## src/rtl/btn_event_pkg.sv

```systemverilog
// Shared definitions for the button event receiver: event encoding and index sizing.
package btn_event_pkg;

  localparam logic EVT_PRESS   = 1'b1;
  localparam logic EVT_RELEASE = 1'b0;

  localparam int IDX_MAX_W = 8;

  typedef struct packed {
    logic                 is_press;
    logic [IDX_MAX_W-1:0] index;
  } btn_evt_t;

  function automatic int idx_w(input int width);
    return (width <= 2) ? 1 : $clog2(width);
  endfunction

endpackage

```

## src/rtl/btn_debounce_bit.sv

```systemverilog
// One input line: two-flop synchronizer, stability counter, debounced level and edge pulses.
module btn_debounce_bit #(
  parameter int DEBOUNCE_CYCLES = 100000
) (
  input  logic clk,
  input  logic reset,
  input  logic btn_i,
  output logic level_o,
  output logic rise_o,
  output logic fall_o
);

  localparam int CNT_W = (DEBOUNCE_CYCLES > 1) ? $clog2(DEBOUNCE_CYCLES) : 1;
  localparam logic [CNT_W-1:0] CNT_LAST = CNT_W'(DEBOUNCE_CYCLES - 1);

  logic             sync1_q;
  logic             sync2_q;
  logic [CNT_W-1:0] cnt_q, cnt_d;
  logic             level_q, level_d;
  logic             rise_q, rise_d;
  logic             fall_q, fall_d;

  // Counter only runs while the synchronized sample disagrees with the accepted level.
  always_comb begin
    cnt_d   = '0;
    level_d = level_q;
    rise_d  = 1'b0;
    fall_d  = 1'b0;
    if (sync2_q != level_q) begin
      if (cnt_q == CNT_LAST) begin
        level_d = sync2_q;
        rise_d  = sync2_q;
        fall_d  = ~sync2_q;
      end else begin
        cnt_d = cnt_q + 1'b1;
      end
    end
  end

  always_ff @(posedge clk) begin
    if (reset) begin
      sync1_q <= 1'b0;
      sync2_q <= 1'b0;
      cnt_q   <= '0;
      level_q <= 1'b0;
      rise_q  <= 1'b0;
      fall_q  <= 1'b0;
    end else begin
      sync1_q <= btn_i;
      sync2_q <= sync1_q;
      cnt_q   <= cnt_d;
      level_q <= level_d;
      rise_q  <= rise_d;
      fall_q  <= fall_d;
    end
  end

  assign level_o = level_q;
  assign rise_o  = rise_q;
  assign fall_o  = fall_q;

endmodule

```

## src/rtl/btn_event_rx.sv

```systemverilog
// Debounced button receiver: per-line edge pulses plus a pending-flag arbiter feeding a
// small first-word-fall-through event FIFO with a sticky overflow flag.
module btn_event_rx
  import btn_event_pkg::*;
#(
  parameter  int WIDTH           = 3,
  parameter  int DEBOUNCE_CYCLES = 100000,
  parameter  int FIFO_DEPTH      = 4,
  localparam int IDX_W           = idx_w(WIDTH)
) (
  input  logic             clk,
  input  logic             reset,
  input  logic [WIDTH-1:0] btn_in,
  output logic [WIDTH-1:0] btn_level,
  output logic [WIDTH-1:0] rise_pulse,
  output logic [WIDTH-1:0] fall_pulse,
  output logic             evt_valid,
  input  logic             evt_ready,
  output logic [IDX_W:0]   evt_data,
  output logic             evt_overflow,
  input  logic             clr_overflow
);

  localparam int EVT_W = 1 + IDX_W;
  localparam int AW    = (FIFO_DEPTH > 1) ? $clog2(FIFO_DEPTH) : 1;
  localparam logic [AW:0] CNT_FULL = (AW + 1)'(FIFO_DEPTH);

  logic [WIDTH-1:0] edge_w;
  logic [WIDTH-1:0] eff_valid;
  logic [WIDTH-1:0] eff_type;
  logic [WIDTH-1:0] grant;
  logic [WIDTH-1:0] pend_q, pend_d;
  logic [WIDTH-1:0] ptype_q, ptype_d;
  logic             found;
  logic             ovf_set;
  logic             ovf_q, ovf_d;
  logic [EVT_W-1:0] push_data;

  logic [EVT_W-1:0] mem_q [FIFO_DEPTH];
  logic [AW-1:0]    wr_ptr_q, wr_ptr_d;
  logic [AW-1:0]    rd_ptr_q, rd_ptr_d;
  logic [AW:0]      count_q, count_d;
  logic             full;
  logic             push;
  logic             pop;

  genvar g;
  generate
    for (g = 0; g < WIDTH; g++) begin : g_line
      btn_debounce_bit #(
        .DEBOUNCE_CYCLES(DEBOUNCE_CYCLES)
      ) u_db (
        .clk    (clk),
        .reset  (reset),
        .btn_i  (btn_in[g]),
        .level_o(btn_level[g]),
        .rise_o (rise_pulse[g]),
        .fall_o (fall_pulse[g])
      );
    end
  endgenerate

  assign edge_w = rise_pulse | fall_pulse;
  assign full   = (count_q == CNT_FULL);

  // A fresh edge is visible to the arbiter in its pulse cycle, so an idle FIFO reports it
  // one cycle later. An already-pending event keeps priority over a same-cycle new edge.
  always_comb begin
    eff_valid = pend_q | edge_w;
    eff_type  = '0;
    grant     = '0;
    found     = 1'b0;
    push_data = '0;
    for (int i = 0; i < WIDTH; i++) begin
      eff_type[i] = pend_q[i] ? ptype_q[i] : (rise_pulse[i] ? EVT_PRESS : EVT_RELEASE);
    end
    if (!full) begin
      for (int i = 0; i < WIDTH; i++) begin
        if (eff_valid[i] && !found) begin
          found     = 1'b1;
          grant[i]  = 1'b1;
          push_data = {eff_type[i], IDX_W'(i)};
        end
      end
    end
    pend_d  = (eff_valid & ~grant) | (edge_w & pend_q);
    ptype_d = (edge_w & rise_pulse) | (~edge_w & ptype_q);
    ovf_set = |(edge_w & pend_q & ~grant);
    ovf_d   = ovf_set ? 1'b1 : (clr_overflow ? 1'b0 : ovf_q);
  end

  // Fullness is judged before any pop, so a full FIFO never accepts a push in a pop cycle.
  always_comb begin
    push     = |grant;
    pop      = evt_valid & evt_ready;
    wr_ptr_d = push ? wr_ptr_q + 1'b1 : wr_ptr_q;
    rd_ptr_d = pop ? rd_ptr_q + 1'b1 : rd_ptr_q;
    count_d  = count_q;
    if (push && !pop) begin
      count_d = count_q + 1'b1;
    end else if (pop && !push) begin
      count_d = count_q - 1'b1;
    end
  end

  always_ff @(posedge clk) begin
    if (reset) begin
      pend_q   <= '0;
      ptype_q  <= '0;
      ovf_q    <= 1'b0;
      wr_ptr_q <= '0;
      rd_ptr_q <= '0;
      count_q  <= '0;
      for (int k = 0; k < FIFO_DEPTH; k++) begin
        mem_q[k] <= '0;
      end
    end else begin
      pend_q   <= pend_d;
      ptype_q  <= ptype_d;
      ovf_q    <= ovf_d;
      wr_ptr_q <= wr_ptr_d;
      rd_ptr_q <= rd_ptr_d;
      count_q  <= count_d;
      if (push) begin
        mem_q[wr_ptr_q] <= push_data;
      end
    end
  end

  assign evt_valid    = (count_q != '0);
  assign evt_data     = mem_q[rd_ptr_q];
  assign evt_overflow = ovf_q;

endmodule

```

## config.mk

```make
export PLATFORM = asap7
export DESIGN_NAME = btn_event_rx
export DESIGN_NICKNAME = d
export VERILOG_FILES = /design/src/rtl/btn_event_pkg.sv /design/src/rtl/btn_debounce_bit.sv /design/src/rtl/btn_event_rx.sv
export SDC_FILE = /design/constraint.sdc
export NUM_CORES = 1
export LEC_CHECK = 0
export CORE_UTILIZATION = 65
export CORNER = BC
export DETAILED_ROUTE_END_ITERATION = 12
export DONT_BUFFER_PORTS = 1
export PLACE_DENSITY = 0.95
export SLEW_MARGIN = 15
export SYNTH_ARGS = -nofsm -noshare
export SYNTH_HDL_FRONTEND = slang
export SYNTH_SLANG_ARGS = --single-unit
```

## constraint.sdc

```tcl
# times in ps, capacitances in fF
create_clock -name clk -period 317 [get_ports clk]
set_clock_uncertainty 20 [all_clocks]
set_input_delay 63.4 -clock clk [delete_from_list [all_inputs] [get_ports clk]]
set_output_delay 63.4 -clock clk [all_outputs]
set_load 5 [all_outputs]
```

## asap7_excerpts/config.mk

```make
# Excerpt of asap7/config.mk
# The design's config.mk overrides what is set with ?=.
export DONT_USE_CELLS          = *x1p*_ASAP7* *xp*_ASAP7*
export DONT_USE_CELLS          += SDF* ICG*
export IO_PLACER_H             ?= M4
export IO_PLACER_V             ?= M5
export MIN_ROUTING_LAYER       ?= M2
export MIN_CLK_ROUTING_LAYER   ?= M4
export MAX_ROUTING_LAYER       ?= M7
```

## asap7_excerpts/tech.lef

```lef
# Excerpt of asap7/lef/asap7_tech_1x_201209.lef
LAYER M1
  TYPE ROUTING ;
  DIRECTION VERTICAL ;
  PITCH 0.036 ;
  WIDTH 0.018 ;
END M1
LAYER M2
  TYPE ROUTING ;
  DIRECTION HORIZONTAL ;
  WIDTH 0.018 ;
  PITCH 0.045 0.036 ;
END M2
LAYER M3
  TYPE ROUTING ;
  DIRECTION VERTICAL ;
  PITCH 0.036 ;
  WIDTH 0.018 ;
END M3
LAYER M4
  TYPE ROUTING ;
  DIRECTION HORIZONTAL ;
  PITCH 0.048 ;
  WIDTH 0.024 ;
END M4
LAYER M5
  TYPE ROUTING ;
  DIRECTION VERTICAL ;
  PITCH 0.048 ;
  WIDTH 0.024 ;
END M5
LAYER M6
  TYPE ROUTING ;
  DIRECTION HORIZONTAL ;
  PITCH 0.064 ;
  WIDTH 0.032 ;
END M6
LAYER M7
  TYPE ROUTING ;
  DIRECTION VERTICAL ;
  PITCH 0.064 ;
  WIDTH 0.032 ;
  TYPE ROUTING ;
  DIRECTION VERTICAL ;
END M7
# Excerpt of asap7/lef/asap7sc7p5t_28_R_1x_220121a.lef
SITE asap7sc7p5t
  CLASS CORE ;
  SIZE 0.054 BY 0.270 ;
END asap7sc7p5t
```

## asap7_excerpts/setRC.tcl

```tcl
# Excerpt of asap7/setRC.tcl
# Resistance in kohm and capacitance in fF, per um of wire. Final timing uses extracted values instead.
set_layer_rc -layer M2 -resistance 4.62311E-02 -capacitance 1.84542E-01
set_layer_rc -layer M3 -resistance 3.63251E-02 -capacitance 1.53955E-01
set_layer_rc -layer M4 -resistance 2.03083E-02 -capacitance 1.89434E-01
set_layer_rc -layer M5 -resistance 1.93005E-02 -capacitance 1.71593E-01
set_layer_rc -layer M6 -resistance 1.18619E-02 -capacitance 1.76146E-01
set_layer_rc -layer M7 -resistance 1.25311E-02 -capacitance 1.47030E-01
set_wire_rc -signal -resistance 3.23151E-02 -capacitance 1.73323E-01
set_wire_rc -clock -resistance 5.13971E-02 -capacitance 1.44549E-01
```

## asap7_excerpts/cells.lib

```liberty
/* Parts of the Liberty data used for synthesis and timing (excerpt, values as in the source).
   Cells: for some kinds of gate, the type with the most instances after synthesis of the first run.
   Some cells of the worst setup path after layout of the first run are included. Delay tables are
   given for some arcs of that path. Of an arc's conditions, only those that set its delay on the
   path are kept. Further tables are examples, with their first few index points only. Units and
   nominal conditions, the same in each file, are given once. Everything else is left out. */
/* asap7/lib/NLDM/asap7sc7p5t_AO_RVT_FF_nldm_211120.lib.gz */
library (asap7sc7p5t_AO_RVT_FF_nldm_211120) {
  delay_model : table_lookup;
  capacitive_load_unit (1,ff);
  leakage_power_unit : "1pW";
  time_unit : "1ps";
  voltage_unit : "1V";
  nom_temperature : 0;
  nom_voltage : 0.77;
  operating_conditions (PVT_0P77V_0C) {
    process : 1;
    temperature : 0;
    voltage : 0.77;
  }
  lu_table_template (delay_template_7x7_x1) {
    variable_1 : input_net_transition;
    variable_2 : total_output_net_capacitance;
  }
  cell (AO21x1_ASAP7_75t_R) {
    area : 0.08748;
    pin (Y) {
      direction : output;
      function : "(A1 * A2) + (B)";
      timing () {
        related_pin : "B";
        timing_sense : positive_unate;
        timing_type : combinational;
        when : "(!A1 * A2)";
        cell_fall (delay_template_7x7_x1) {
          index_1 ("5, 10, 20, 40, 80, 160, 320");
          index_2 ("0.72, 1.44, 2.88, 5.76, 11.52, 23.04, 46.08");
          values ( \
            "14.9859, 17.1689, 20.9613, 27.8794, 41.2786, 67.9014, 121.083", \
            "16.1007, 18.2854, 22.0666, 28.9953, 42.4014, 69.0261, 122.209", \
            "18.1893, 20.3957, 24.1997, 31.1317, 44.5267, 71.1549, 124.335", \
            "21.4145, 23.7052, 27.5874, 34.5734, 48.0512, 74.688, 127.859", \
            "26.231, 28.6314, 32.6428, 39.769, 53.2913, 80.0352, 133.199", \
            "33.7709, 36.3984, 40.5847, 47.8101, 61.3779, 88.0961, 141.433", \
            "45.2899, 48.1824, 52.787, 60.49, 74.245, 101.124, 154.347" \
          );
        }
      }
    }
    pin (A1) {
      direction : input;
      capacitance : 0.620008;
    }
    pin (A2) {
      direction : input;
      capacitance : 0.634173;
    }
    pin (B) {
      direction : input;
      capacitance : 0.634463;
    }
  }
}
/* asap7/lib/NLDM/asap7sc7p5t_INVBUF_RVT_FF_nldm_220122.lib.gz */
library (asap7sc7p5t_INVBUF_RVT_FF_nldm_211120) {
  cell (INVx1_ASAP7_75t_R) {
    area : 0.04374;
    leakage_power () {
      value : 32.6162;
    }
    pin (Y) {
      direction : output;
      function : "!A";
    }
    pin (A) {
      direction : input;
      capacitance : 0.683716;
    }
  }
}
/* asap7/lib/NLDM/asap7sc7p5t_OA_RVT_FF_nldm_211120.lib.gz */
library (asap7sc7p5t_OA_RVT_FF_nldm_211120) {
  lu_table_template (delay_template_7x7_x1) {
    variable_1 : input_net_transition;
    variable_2 : total_output_net_capacitance;
  }
  cell (OA211x2_ASAP7_75t_R) {
    area : 0.11664;
    pin (Y) {
      direction : output;
      function : "(A1 * B * C) + (A2 * B * C)";
      timing () {
        related_pin : "B";
        timing_sense : positive_unate;
        timing_type : combinational;
        when : "(A1 * A2 * C)";
        cell_fall (delay_template_7x7_x1) {
          index_1 ("5, 10, 20, 40, 80, 160, 320");
          index_2 ("1.44, 2.88, 5.76, 11.52, 23.04, 46.08, 92.16");
          values ( \
            "25.5709, 28.4498, 33.0229, 40.6906, 54.6497, 81.6411, 135.344", \
            "27.1545, 30.0301, 34.6137, 42.2793, 56.2518, 83.2508, 136.919", \
            "30.2822, 33.1619, 37.7473, 45.4664, 59.4371, 86.4662, 140.152", \
            "37.2423, 40.0897, 44.6696, 52.339, 66.1468, 93.1346, 146.809", \
            "48.6831, 51.7503, 56.5542, 64.3494, 78.3568, 105.297, 158.872", \
            "65.2794, 68.6959, 73.9071, 82.1731, 96.3258, 123.216, 176.919", \
            "90.0987, 93.9446, 99.7867, 108.586, 123.282, 150.49, 204.032" \
          );
        }
      }
    }
    pin (A1) {
      direction : input;
      capacitance : 0.541166;
    }
    pin (A2) {
      direction : input;
      capacitance : 0.570419;
    }
    pin (B) {
      direction : input;
      capacitance : 0.437017;
    }
    pin (C) {
      direction : input;
      capacitance : 0.447261;
    }
  }
  cell (OAI21x1_ASAP7_75t_R) {
    area : 0.11664;
    leakage_power () {
      value : 91.5746;
    }
    pin (Y) {
      direction : output;
      function : "(!A1 * !A2) + (!B)";
    }
    pin (A1) {
      direction : input;
      capacitance : 1.23921;
    }
    pin (A2) {
      direction : input;
      capacitance : 1.07892;
    }
    pin (B) {
      direction : input;
      capacitance : 1.37889;
    }
  }
}
/* asap7/lib/NLDM/asap7sc7p5t_SIMPLE_RVT_FF_nldm_211120.lib.gz */
library (asap7sc7p5t_SIMPLE_RVT_FF_nldm_250407) {
  lu_table_template (delay_template_7x7) {
    variable_1 : input_net_transition;
    variable_2 : total_output_net_capacitance;
  }
  cell (AND3x1_ASAP7_75t_R) {
    area : 0.08748;
    cell_leakage_power : 64.4823;
    leakage_power () {
      value : 64.4823;
    }
    pin (Y) {
      direction : output;
      function : "(A * B * C)";
    }
    pin (A) {
      direction : input;
      capacitance : 0.653322;
    }
    pin (B) {
      direction : input;
      capacitance : 0.612447;
    }
    pin (C) {
      direction : input;
      capacitance : 0.645417;
    }
  }
  cell (NAND2x1_ASAP7_75t_R) {
    area : 0.08748;
    cell_leakage_power : 73.0228;
    leakage_power () {
      value : 73.0228;
    }
    pin (Y) {
      direction : output;
      function : "(!A) + (!B)";
      timing () {
        related_pin : "B";
        timing_sense : negative_unate;
        timing_type : combinational;
        cell_fall (delay_template_7x7) {
          index_1 ("5, 10, 20, 40, 80, 160, 320");
          index_2 ("0.72, 1.44, 2.88, 5.76, 11.52, 23.04, 46.08");
          values ( \
            "5.07962, 6.60964, 9.56679, 15.401, 26.994, 50.1675, 96.4414", \
            "6.2146, 8.04685, 11.0664, 16.9149, 28.5445, 51.6913, 98.0291", \
            "7.52647, 9.95867, 13.8238, 19.9753, 31.6101, 54.7895, 101.113", \
            "9.01385, 12.2779, 17.3905, 25.3686, 37.7962, 60.9974, 107.375", \
            "10.4924, 14.7092, 21.5665, 32.2384, 48.427, 73.4517, 119.847", \
            "11.2839, 16.9624, 26.0131, 40.2937, 61.8858, 94.5008, 144.766", \
            "10.0819, 17.6799, 29.8127, 48.5209, 77.6413, 121.129, 186.739" \
          );
        }
      }
    }
    pin (A) {
      direction : input;
      capacitance : 1.07898;
    }
    pin (B) {
      direction : input;
      capacitance : 1.08055;
    }
  }
}
/* asap7/lib/NLDM/asap7sc7p5t_SEQ_RVT_FF_nldm_220123.lib */
library (asap7sc7p5t_SEQ_RVT_FF_nldm_220123) {
  power_lut_template (passive_power_template_7x1) {
    variable_1 : input_transition_time;
  }
  cell (DFFHQNx1_ASAP7_75t_R) {
    area : 0.2916;
    leakage_power () {
      value : 150.698;
    }
    pin (QN) {
      direction : output;
      function : "IQN";
    }
    pin (CLK) {
      direction : input;
      capacitance : 0.52201;
      internal_power () {
        when : "(!D * !QN)";
        fall_power (passive_power_template_7x1) {
          index_1 ("5, 10, 20");
          values ( \
            "0.729938, 0.724046, 0.718802" \
          );
        }
      }
    }
    pin (D) {
      direction : input;
      capacitance : 0.62135;
    }
    ff (IQN,IQNN) {
      clocked_on : "CLK";
      next_state : "!D";
    }
  }
}
```

# Yosys cells after proc, flatten, opt, wreduce, memory -nomap -nowiden
# Memories as Yosys holds them, arrays and structs flattened. A register that Yosys moved wholly into a read port is not among the register bits.
# Cells that the tools add are included.
# word_totals
ff_bits,80
ram_bits,12
input_bits,7
output_inout_bits,14
word_cells,114
n_memories,1
# op_classes
n_addsub,7
eq_ne,7
muxes,31
bitwise_logic,21
reduce_logical,23
# mem_list
memory,depth,width,read_ports,rd_clocked_by_memory_dff,wr,line_no,rtl
mem_q,4,3,1,1,4,btn_event_rx.sv:39,logic [EVT_W-1:0] mem_q [FIFO_DEPTH];
# op_table
cell,count
adder 17 x 1 -> 17 bit (second input constant),3
equality test 17 bit (second input constant),3
OR reduction 3 bit,9
2-to-1 mux 3 bit,8
2-to-1 mux 1 bit,20
AND 3 bit,5
OR 3 bit,4
inverter 1 bit,9
2-to-1 mux 2 bit,3
inverter 3 bit,2
AND reduction 2 bit,3
adder 2 x 1 -> 2 bit (second input constant),2
logical AND 1 bit,4
zero test 1 bit,4
nonzero test 2 bit,2
adder 3 x 1 -> 3 bit (second input constant),1
equality test 3 bit (second input constant),1
!= test 1 bit,3
nonzero test 3 bit,1
subtractor 3 x 1 -> 3 bit (second input constant),1
AND 1 bit,1

# Longest topological paths before layout
# Gate-level depths: netlist of the first run.
# depth
ltp_word,18
depth_mapped,7

# Hierarchy
# From an unflattened synthesis of the first run, not the netlist that was laid out.
# hier_totals
hier_cells,487
hier_area_um2,66.193
# modules_own_cells
module,n_inst,cells_each,area_per_inst_um2
btn_debounce_bit,3,104,14.609
btn_event_rx,1,175,22.366

# Worst setup path before layout of the first run
# Ideal clock, no wire load.
# synth_path
path_type,input port to flip-flop
start,input reset
end,register g_line[2].u_db.cnt_q[11]
arrival_time_ps,188.2
t_required_ps,281.7
slack_ps,93.4
cell_stages,6
path_buffers,2
path_cell_list,BUFx2 > INVx1 > AND2x2 > OA21x2 > BUFx2 > AND3x1
# synth_between
elab_chain_cells,1
# synth_rtl
item,line_no,rtl
from (decl),btn_event_rx.sv:12,"input logic reset,"
OR reduction 3 bit (no line),--,
to (signal assigned),btn_debounce_bit.sv:51,cnt_q <= cnt_d;
to (decl),btn_debounce_bit.sv:18,"logic [CNT_W-1:0] cnt_q, cnt_d;"
# No other way between the ends.
# A chain may end at the register's enable or synchronous reset.

# Cells and area after synthesis of the first run, for the excerpt's cell types
# synth_cells_by_type
cell_type,count,total_area_um2
DFFHQNx1,94,27.410
INVx1,53,2.318
AND3x1,48,4.199
NAND2x1,30,2.624
OAI21x1,24,2.799
AO21x1,20,1.750
OA211x2,18,2.100
types not in the excerpt (25),210,23.313
all cells,497,66.514

# Worst setup path after layout of the first run, arc by arc
# Extracted parasitics: loads include the wires, and delays are computed at the effective capacitance, not at the whole load.
# layout_launch
path_type,flip-flop to output port
launch_clock_arrival_ps,49.5
# layout_arcs
cell_type,arc,edges,wire_delay_in_ps,input_slew_ps,load_cap_fF,arc_delay_ps
DFFHQNx1,CLK -> QN,rise -> rise,0.0,33.5,11.01,72.2
NAND2x1,B -> Y,rise -> fall,1.3,74.6,0.59,9.6
OA211x2,B -> Y,fall -> fall,0.0,15.4,0.69,27.3
AO21x1,B -> Y,fall -> fall,0.0,9.6,5.16,27.2
# layout_capture
arrival_time_ps,187.6
t_required_ps,233.6
slack_ps,46.0

==> results of run 1 <==
[timing repair]
| action | 4_1_cts | 5_1_grt |
|---|---|---|
| endpoints found under the setup margin | 0 | 0 |
| hold buffers | 5 | 4 |
| hold endpoints to repair | 18 | 4 |
[worst paths after layout]
path	cells after the start	slack, ps	end
hold reg to reg	1	13	g_line[0].u_db.sync2_q
setup / recovery	3	46	evt_data[0]
hold / removal	2	3	rd_ptr_q[0]
setup reg to reg	5	72	mem_q[0][1]
[critical path, stage by stage (launching register included)]
cell and delay (ps):
DFFHQNx1 72, NAND2x1 10, OA211x2 27, AO21x1 27
[Yosys cell counts (4+ instances only)]
master	n
AND3x1	48
OR2x2	17
NAND2x1	30
AND2x2	30
OR4x1	17
AOI21x1	10
XNOR2x2	8
DFFHQNx1	94
BUFx2	20
INVx1	53
OA21x2	7
OR5x1	14
XOR2x2	9
AO21x1	20
NOR3x1	8
OA211x2	18
OR3x1	19
NOR2x1	15
BUFx3	6
AO31x2	7
OAI21x1	24
NAND3x1	4
[layout make-up]
cell class,count,share of cell area
Clock buffer,14,0.0259
Clock inverter,2,0.00274
Multi-Input combinational cell,322,0.498
Tap cell,74,0.0311
Timing Repair Buffer,12,0.0133
Sequential cell,94,0.396
Inverter,53,0.0335
[layer usage]
metal | share of wire | global-route usage | vias to the layer above
M7 | 0 | 0 | -
M6 | 0 | 0 | 0
M5 | 0.018 | 0.0243 | 0
M4 | 0.069 | 0.0197 | 26
M3 | 0.54 | 0.195 | 239
M2 | 0.37 | 0.178 | 2262
M1 | - | - | 1706
[per-stage QoR]
step	hold slack (ps)	cells	utilization
finish	3.18	571	0.691
global route	1.68	571	0.691
CTS	0.896	567	0.688
detailed placement	12.8	546	0.664
global placement	12.7	546	0.664
floorplan	12.8	497	-
[kinds of logic (layout without fill, tap and decap cells)]
logic type	count (synthesis)	after routing	share of synthesized area
AOI/OAI and AO/OA	95	95	0.176
adders and majority gates	1	1	0.00197
and+or+nand+nor	209	209	0.300
DFF	94	94	0.412
xor gates and xnor gates	17	17	0.0410
buffers and inverters	81	81	0.0690
[power by group]
part	leakage [uW]	switching, uW	internal (uW)
clock	0.00163	154	143
combinational	0.0256	7.36	5.75
sequential	0.0155	1.63	446
total	0.0427	163	595
==> impl_metrics.json, run 1 <==
{
  "required_ps": 234,
  "power.density_nw_per_um2": 10900,
  "m2_length_um": 379,
  "worst_pin_slew_ps": 101,
  "reg_top3": "g_line.u_db.cnt_q (51), mem_q (12)",
  "clk_latency_ps": 50,
  "io_pins": 21,
  "stdcell_area_um2": 69.3,
  "reg2reg_from": "pend_q[1]",
  "finalSetupTns_ps": 0,
  "drv_slew": 0,
  "syn_area_per_cell_um2": 0.134,
  "cp-start-kind": "flop",
  "dp_hpwl_um": 761,
  "cts.repair.resized": 0,
  "leakagePower_uw": 0.0427,
  "viasPerCell": 7.41,
  "wirelength_um": 1040,
  "syn_to_final_growth_pct": 4.19,
  "place_ws_ps": 72.5,
  "synth_top_area_frac": 0.412,
  "layout_common_cells": "94 x DFFHQNx1, 53 x INVx1, 48 x AND3x1, 30 x NAND2x1, 30 x AND2x2",
  "cts_tree": "done",
  "synth_flop_cell": "DFFHQNx1",
  "final_common_cell": "DFFHQNx1",
  "crit_type": "reg -> out",
  "drt_iter0_markers": 91,
  "ys_seq_area_frac": 0.412,
  "grt_pass1_vias": 3892,
  "track_usage": 0.0865,
  "syn-cell-area_um2": 66.5,
  "grt_pass1_wl_um": 1720,
  "fmax_ghz": 3.69,
  "cp_data_arrival_time_ps": 188,
  "wl_m3_um": 565,
  "yosys.area.top_type": "DFFHQNx1",
  "synth_nets": 504,
  "gp_congestion": 0.548,
  "fin_nets": 499,
  "setup.worst_path.end_class": "output pin",
  "hp-start": "evt_ready",
  "initial_core_util": 0.663,
  "status": "completed",
  "ir_drop_uv": 3860,
  "cts.clk_slew.worst_paths_ps": 34,
  "regArea_um2": 27.4,
  "hold_violations": 0,
  "synth_cell_types": 32,
  "clock-sinks": 94,
  "ys_ff_latch": 94,
  "die_h_um": 12.1,
  "period_minus_slack_ps": 271,
  "die_area_um2": 147,
  "synth_area_leaders": "DFFHQNx1 41%, AND3x1 6.3%, OAI21x1 4.2%",
  "numCtsBuffers": 9,
  "drive_above_1_share": 0.262,
  "clock_path_buffers": 2,
  "setup_slack_ps": 46.0,
  "min-delay-path-class": "in -> reg",
  "fin_crit_sh": 0.855,
  "yosysWarnings": 1,
  "dr_total_vias": 4233,
  "placed_area_um2": 66.7,
  "rsz0062_at_grt": "false",
  "cp_max_fo": 12,
  "multi_input_area_um2": 34.5,
  "dr_wl_m4_um": 72,
  "wl_per_cell_um": 1.82,
  "regMostFlops": "g_line.u_db.cnt_q",
  "final-setup-viol-count": 0,
  "io_buffers": 0,
  "async_flop_share": 0,
  "grt_overflow_total": 0,
  "largest_reg_flops": 51,
  "grt_max_degree": 19,
  "design.core.area_um2": 100,
  "maxCapViolations": 0,
  "dr.pass1.iters": 4,
  "fillers": 477,
  "root_buffer": "BUFx2",
  "drc": 0,
  "row_count": 37,
  "syn-instance-count": 497,
  "maxSlewHeadroom": 0.684,
  "power_uw": 758,
  "post-cts-setup-buffer-count": 0,
  "htree_levels": 3,
  "drtAntennaViolNets": 0,
  "antenna_cells": 0,
  "die_x_um": 12.1
}
(Power assumes the default switching activity.)
==> run 2: changes to the inputs <==
Settings changed: PLACE_DENSITY 0.95 to 0.92, RECOVER_POWER set to 25.
==> run 2 against run 1 <==
Effect of this change: register-to-register slack worse by 2 ps; sequential cell count stayed put; sequential power hardly changed; first-iteration DRC count is 52% higher; cell area is 0.42% higher; die area stayed put; largest power group unchanged.
==> impl_metrics.json, run 2 (same netlist as run 1, synthesis figures left out) <==
{
  "ir_drop_uv": 5760,
  "drtAntennaViolNets": 0,
  "drt_iter0_markers": 138,
  "hp-start": "reset",
  "status": "completed",
  "drive_above_1_share": 0.262,
  "htree_levels": 3,
  "drv_slew": 0,
  "rr_worst_depth": 5,
  "dp_cells": 546,
  "design.core.area_um2": 100,
  "io_buffers": 0,
  "clock_path_buffers": 2,
  "grt_max_degree": 18,
  "die_x_um": 12.1,
  "track_usage": 0.0868,
  "viasPerCell": 7.23,
  "instances_no_fill": 571,
  "reg2reg_from": "pend_q[1]",
  "grt_pass1_vias": 3982,
  "holdPathEnd": "count_q[2]",
  "initial_core_util": 0.663,
  "dp_hpwl_um": 740,
  "stdcell_area_um2": 69.6,
  "wl_per_cell_um": 1.75,
  "min-delay-path-class": "in -> reg",
  "reg_top3": "g_line.u_db.cnt_q (51), mem_q (12)",
  "layout_common_cells": "94 x DFFHQNx1, 53 x INVx1, 48 x AND3x1, 30 x NAND2x1, 30 x AND2x2",
  "worst_pin_slew_ps": 96.6,
  "cp-start-kind": "flop",
  "cts.clk_slew.worst_paths_ps": 36,
  "leakagePower_uw": 0.0428,
  "numCtsBuffers": 9,
  "largest_reg_flops": 51,
  "cp_data_arrival_time_ps": 191,
  "min_path_cells": 2,
  "final-setup-viol-count": 0,
  "antenna_cells": 0,
  "dr.pass1.iters": 4,
  "fmax_ghz": 3.64,
  "place_ws_ps": 74.1,
  "hold_violations": 0,
  "setup.worst_path.end_class": "output pin",
  "cp_max_fo": 12,
  "setup_slack_ps": 42.1,
  "cpMaxStageDelayCell": "DFFHQNx1",
  "clock-sinks": 94,
  "path_cells": "NAND2x1 > OA211x2 > AO21x1",
  "regMostFlops": "g_line.u_db.cnt_q",
  "row_count": 37,
  "r2r_slack_ps": 70,
  "fin_nets": 499,
  "cts_tree": "done",
  "die_area_um2": 147,
  "gp_congestion": 0.538,
  "fin_crit_sh": 0.867,
  "root_buffer": "BUFx2",
  "fillers": 482,
  "grt_overflow_total": 0,
  "die_h_um": 12.1,
  "rsz0062_at_grt": "false",
  "max_stage_delay_ps": 73,
  "dr_total_vias": 4131,
  "maxCapViolations": 0,
  "reg2reg_to": "mem_q[0][1]",
  "clk_latency_ps": 53,
  "period_minus_slack_ps": 275,
  "crit_type": "reg -> out",
  "final_common_cell": "DFFHQNx1",
  "io_pins": 21,
  "placed_area_um2": 66.7,
  "required_ps": 234,
  "grt_pass1_wl_um": 1700,
  "maxSlewHeadroom": 0.698,
  "power.density_nw_per_um2": 11100,
  "drc": 0,
  "syn_to_final_growth_pct": 4.63,
  "wirelength_um": 1000,
  "finalSetupTns_ps": 0
}
-- run 2: changes by cell type in the layout (fill, tap and decap cells not counted) --
cell / delta
BUFx12: -2
BUFx4f: -2
INVx5: +2
BUFx24: +1
CKINVDCx6p67: +1
-- run 2: what timing repair did --
item | CTS | global route
resized for setup | 0 | 0
hold buffers | 9 | 0
endpoints found under the hold margin | 20 | 0
setup buffers | 0 | 0
-- run 2: critical path: cells and delay by family, from the launching register on --
family | cells | cell delay [ps]
AO/OA/AOI/OAI | 2 | 55
AND/OR/NAND/NOR | 1 | 9
flip-flops | 1 | 73
-- run 2: worst max-delay path by stage --
stage	to	slack (ps)	depth (start not counted)
after floorplan	g_line[2].u_db.cnt_q[11]	93	6
after global placement	g_line[0].u_db.cnt_q[15]	78	4
after detailed placement	g_line[0].u_db.cnt_q[15]	74	4
after CTS	evt_data[1]	41	3
after global routing	evt_data[0]	33	3
final	evt_data[2]	42	3
-- run 2: layout make-up --
class | instances | area [um^2] | area share
clock inverter | 5 | 0.744 | 0.0107
clock buffer | 11 | 1.53 | 0.0220
tap | 74 | 2.16 | 0.0310
timing repair buffer | 12 | 0.919 | 0.0132
inverter | 53 | 2.32 | 0.0333
sequential | 94 | 27.4 | 0.394
multi-input combinational | 322 | 34.5 | 0.496
-- run 2: power breakdown --
| group | leakage, uW | switching (uW) | internal, uW |
|---|---|---|---|
| sequential | 0.0155 | 1.67 | 446 |
| clock | 0.00173 | 172 | 138 |
| combinational | 0.0256 | 7.60 | 5.76 |
-- run 2: metal layers --
metal / global-route usage / up-vias / wire (um) / share of wire
M1: - / 1706 / - / -
M2: 0.182 / 2220 / 371 / 0.37
M3: 0.187 / 176 / 531 / 0.53
M4: 0.0240 / 29 / 71 / 0.071
M5: 0.0291 / 0 / 28 / 0.028
M6: 0 / 0 / 0 / 0
M7: 0 / - / 0 / 0
-- run 2: stage by stage --
| step | hold slack, ps | total power, uW | utilization |
|---|---|---|---|
| after floorplan | 12.8 | 476 | - |
| after global placement | 13.1 | 473 | 0.664 |
| after detailed placement | 13.0 | 474 | 0.664 |
| after CTS | 3.92 | 773 | 0.694 |
| after global routing | 0.382 | 790 | 0.694 |
| final | 5.27 | 771 | 0.694 |
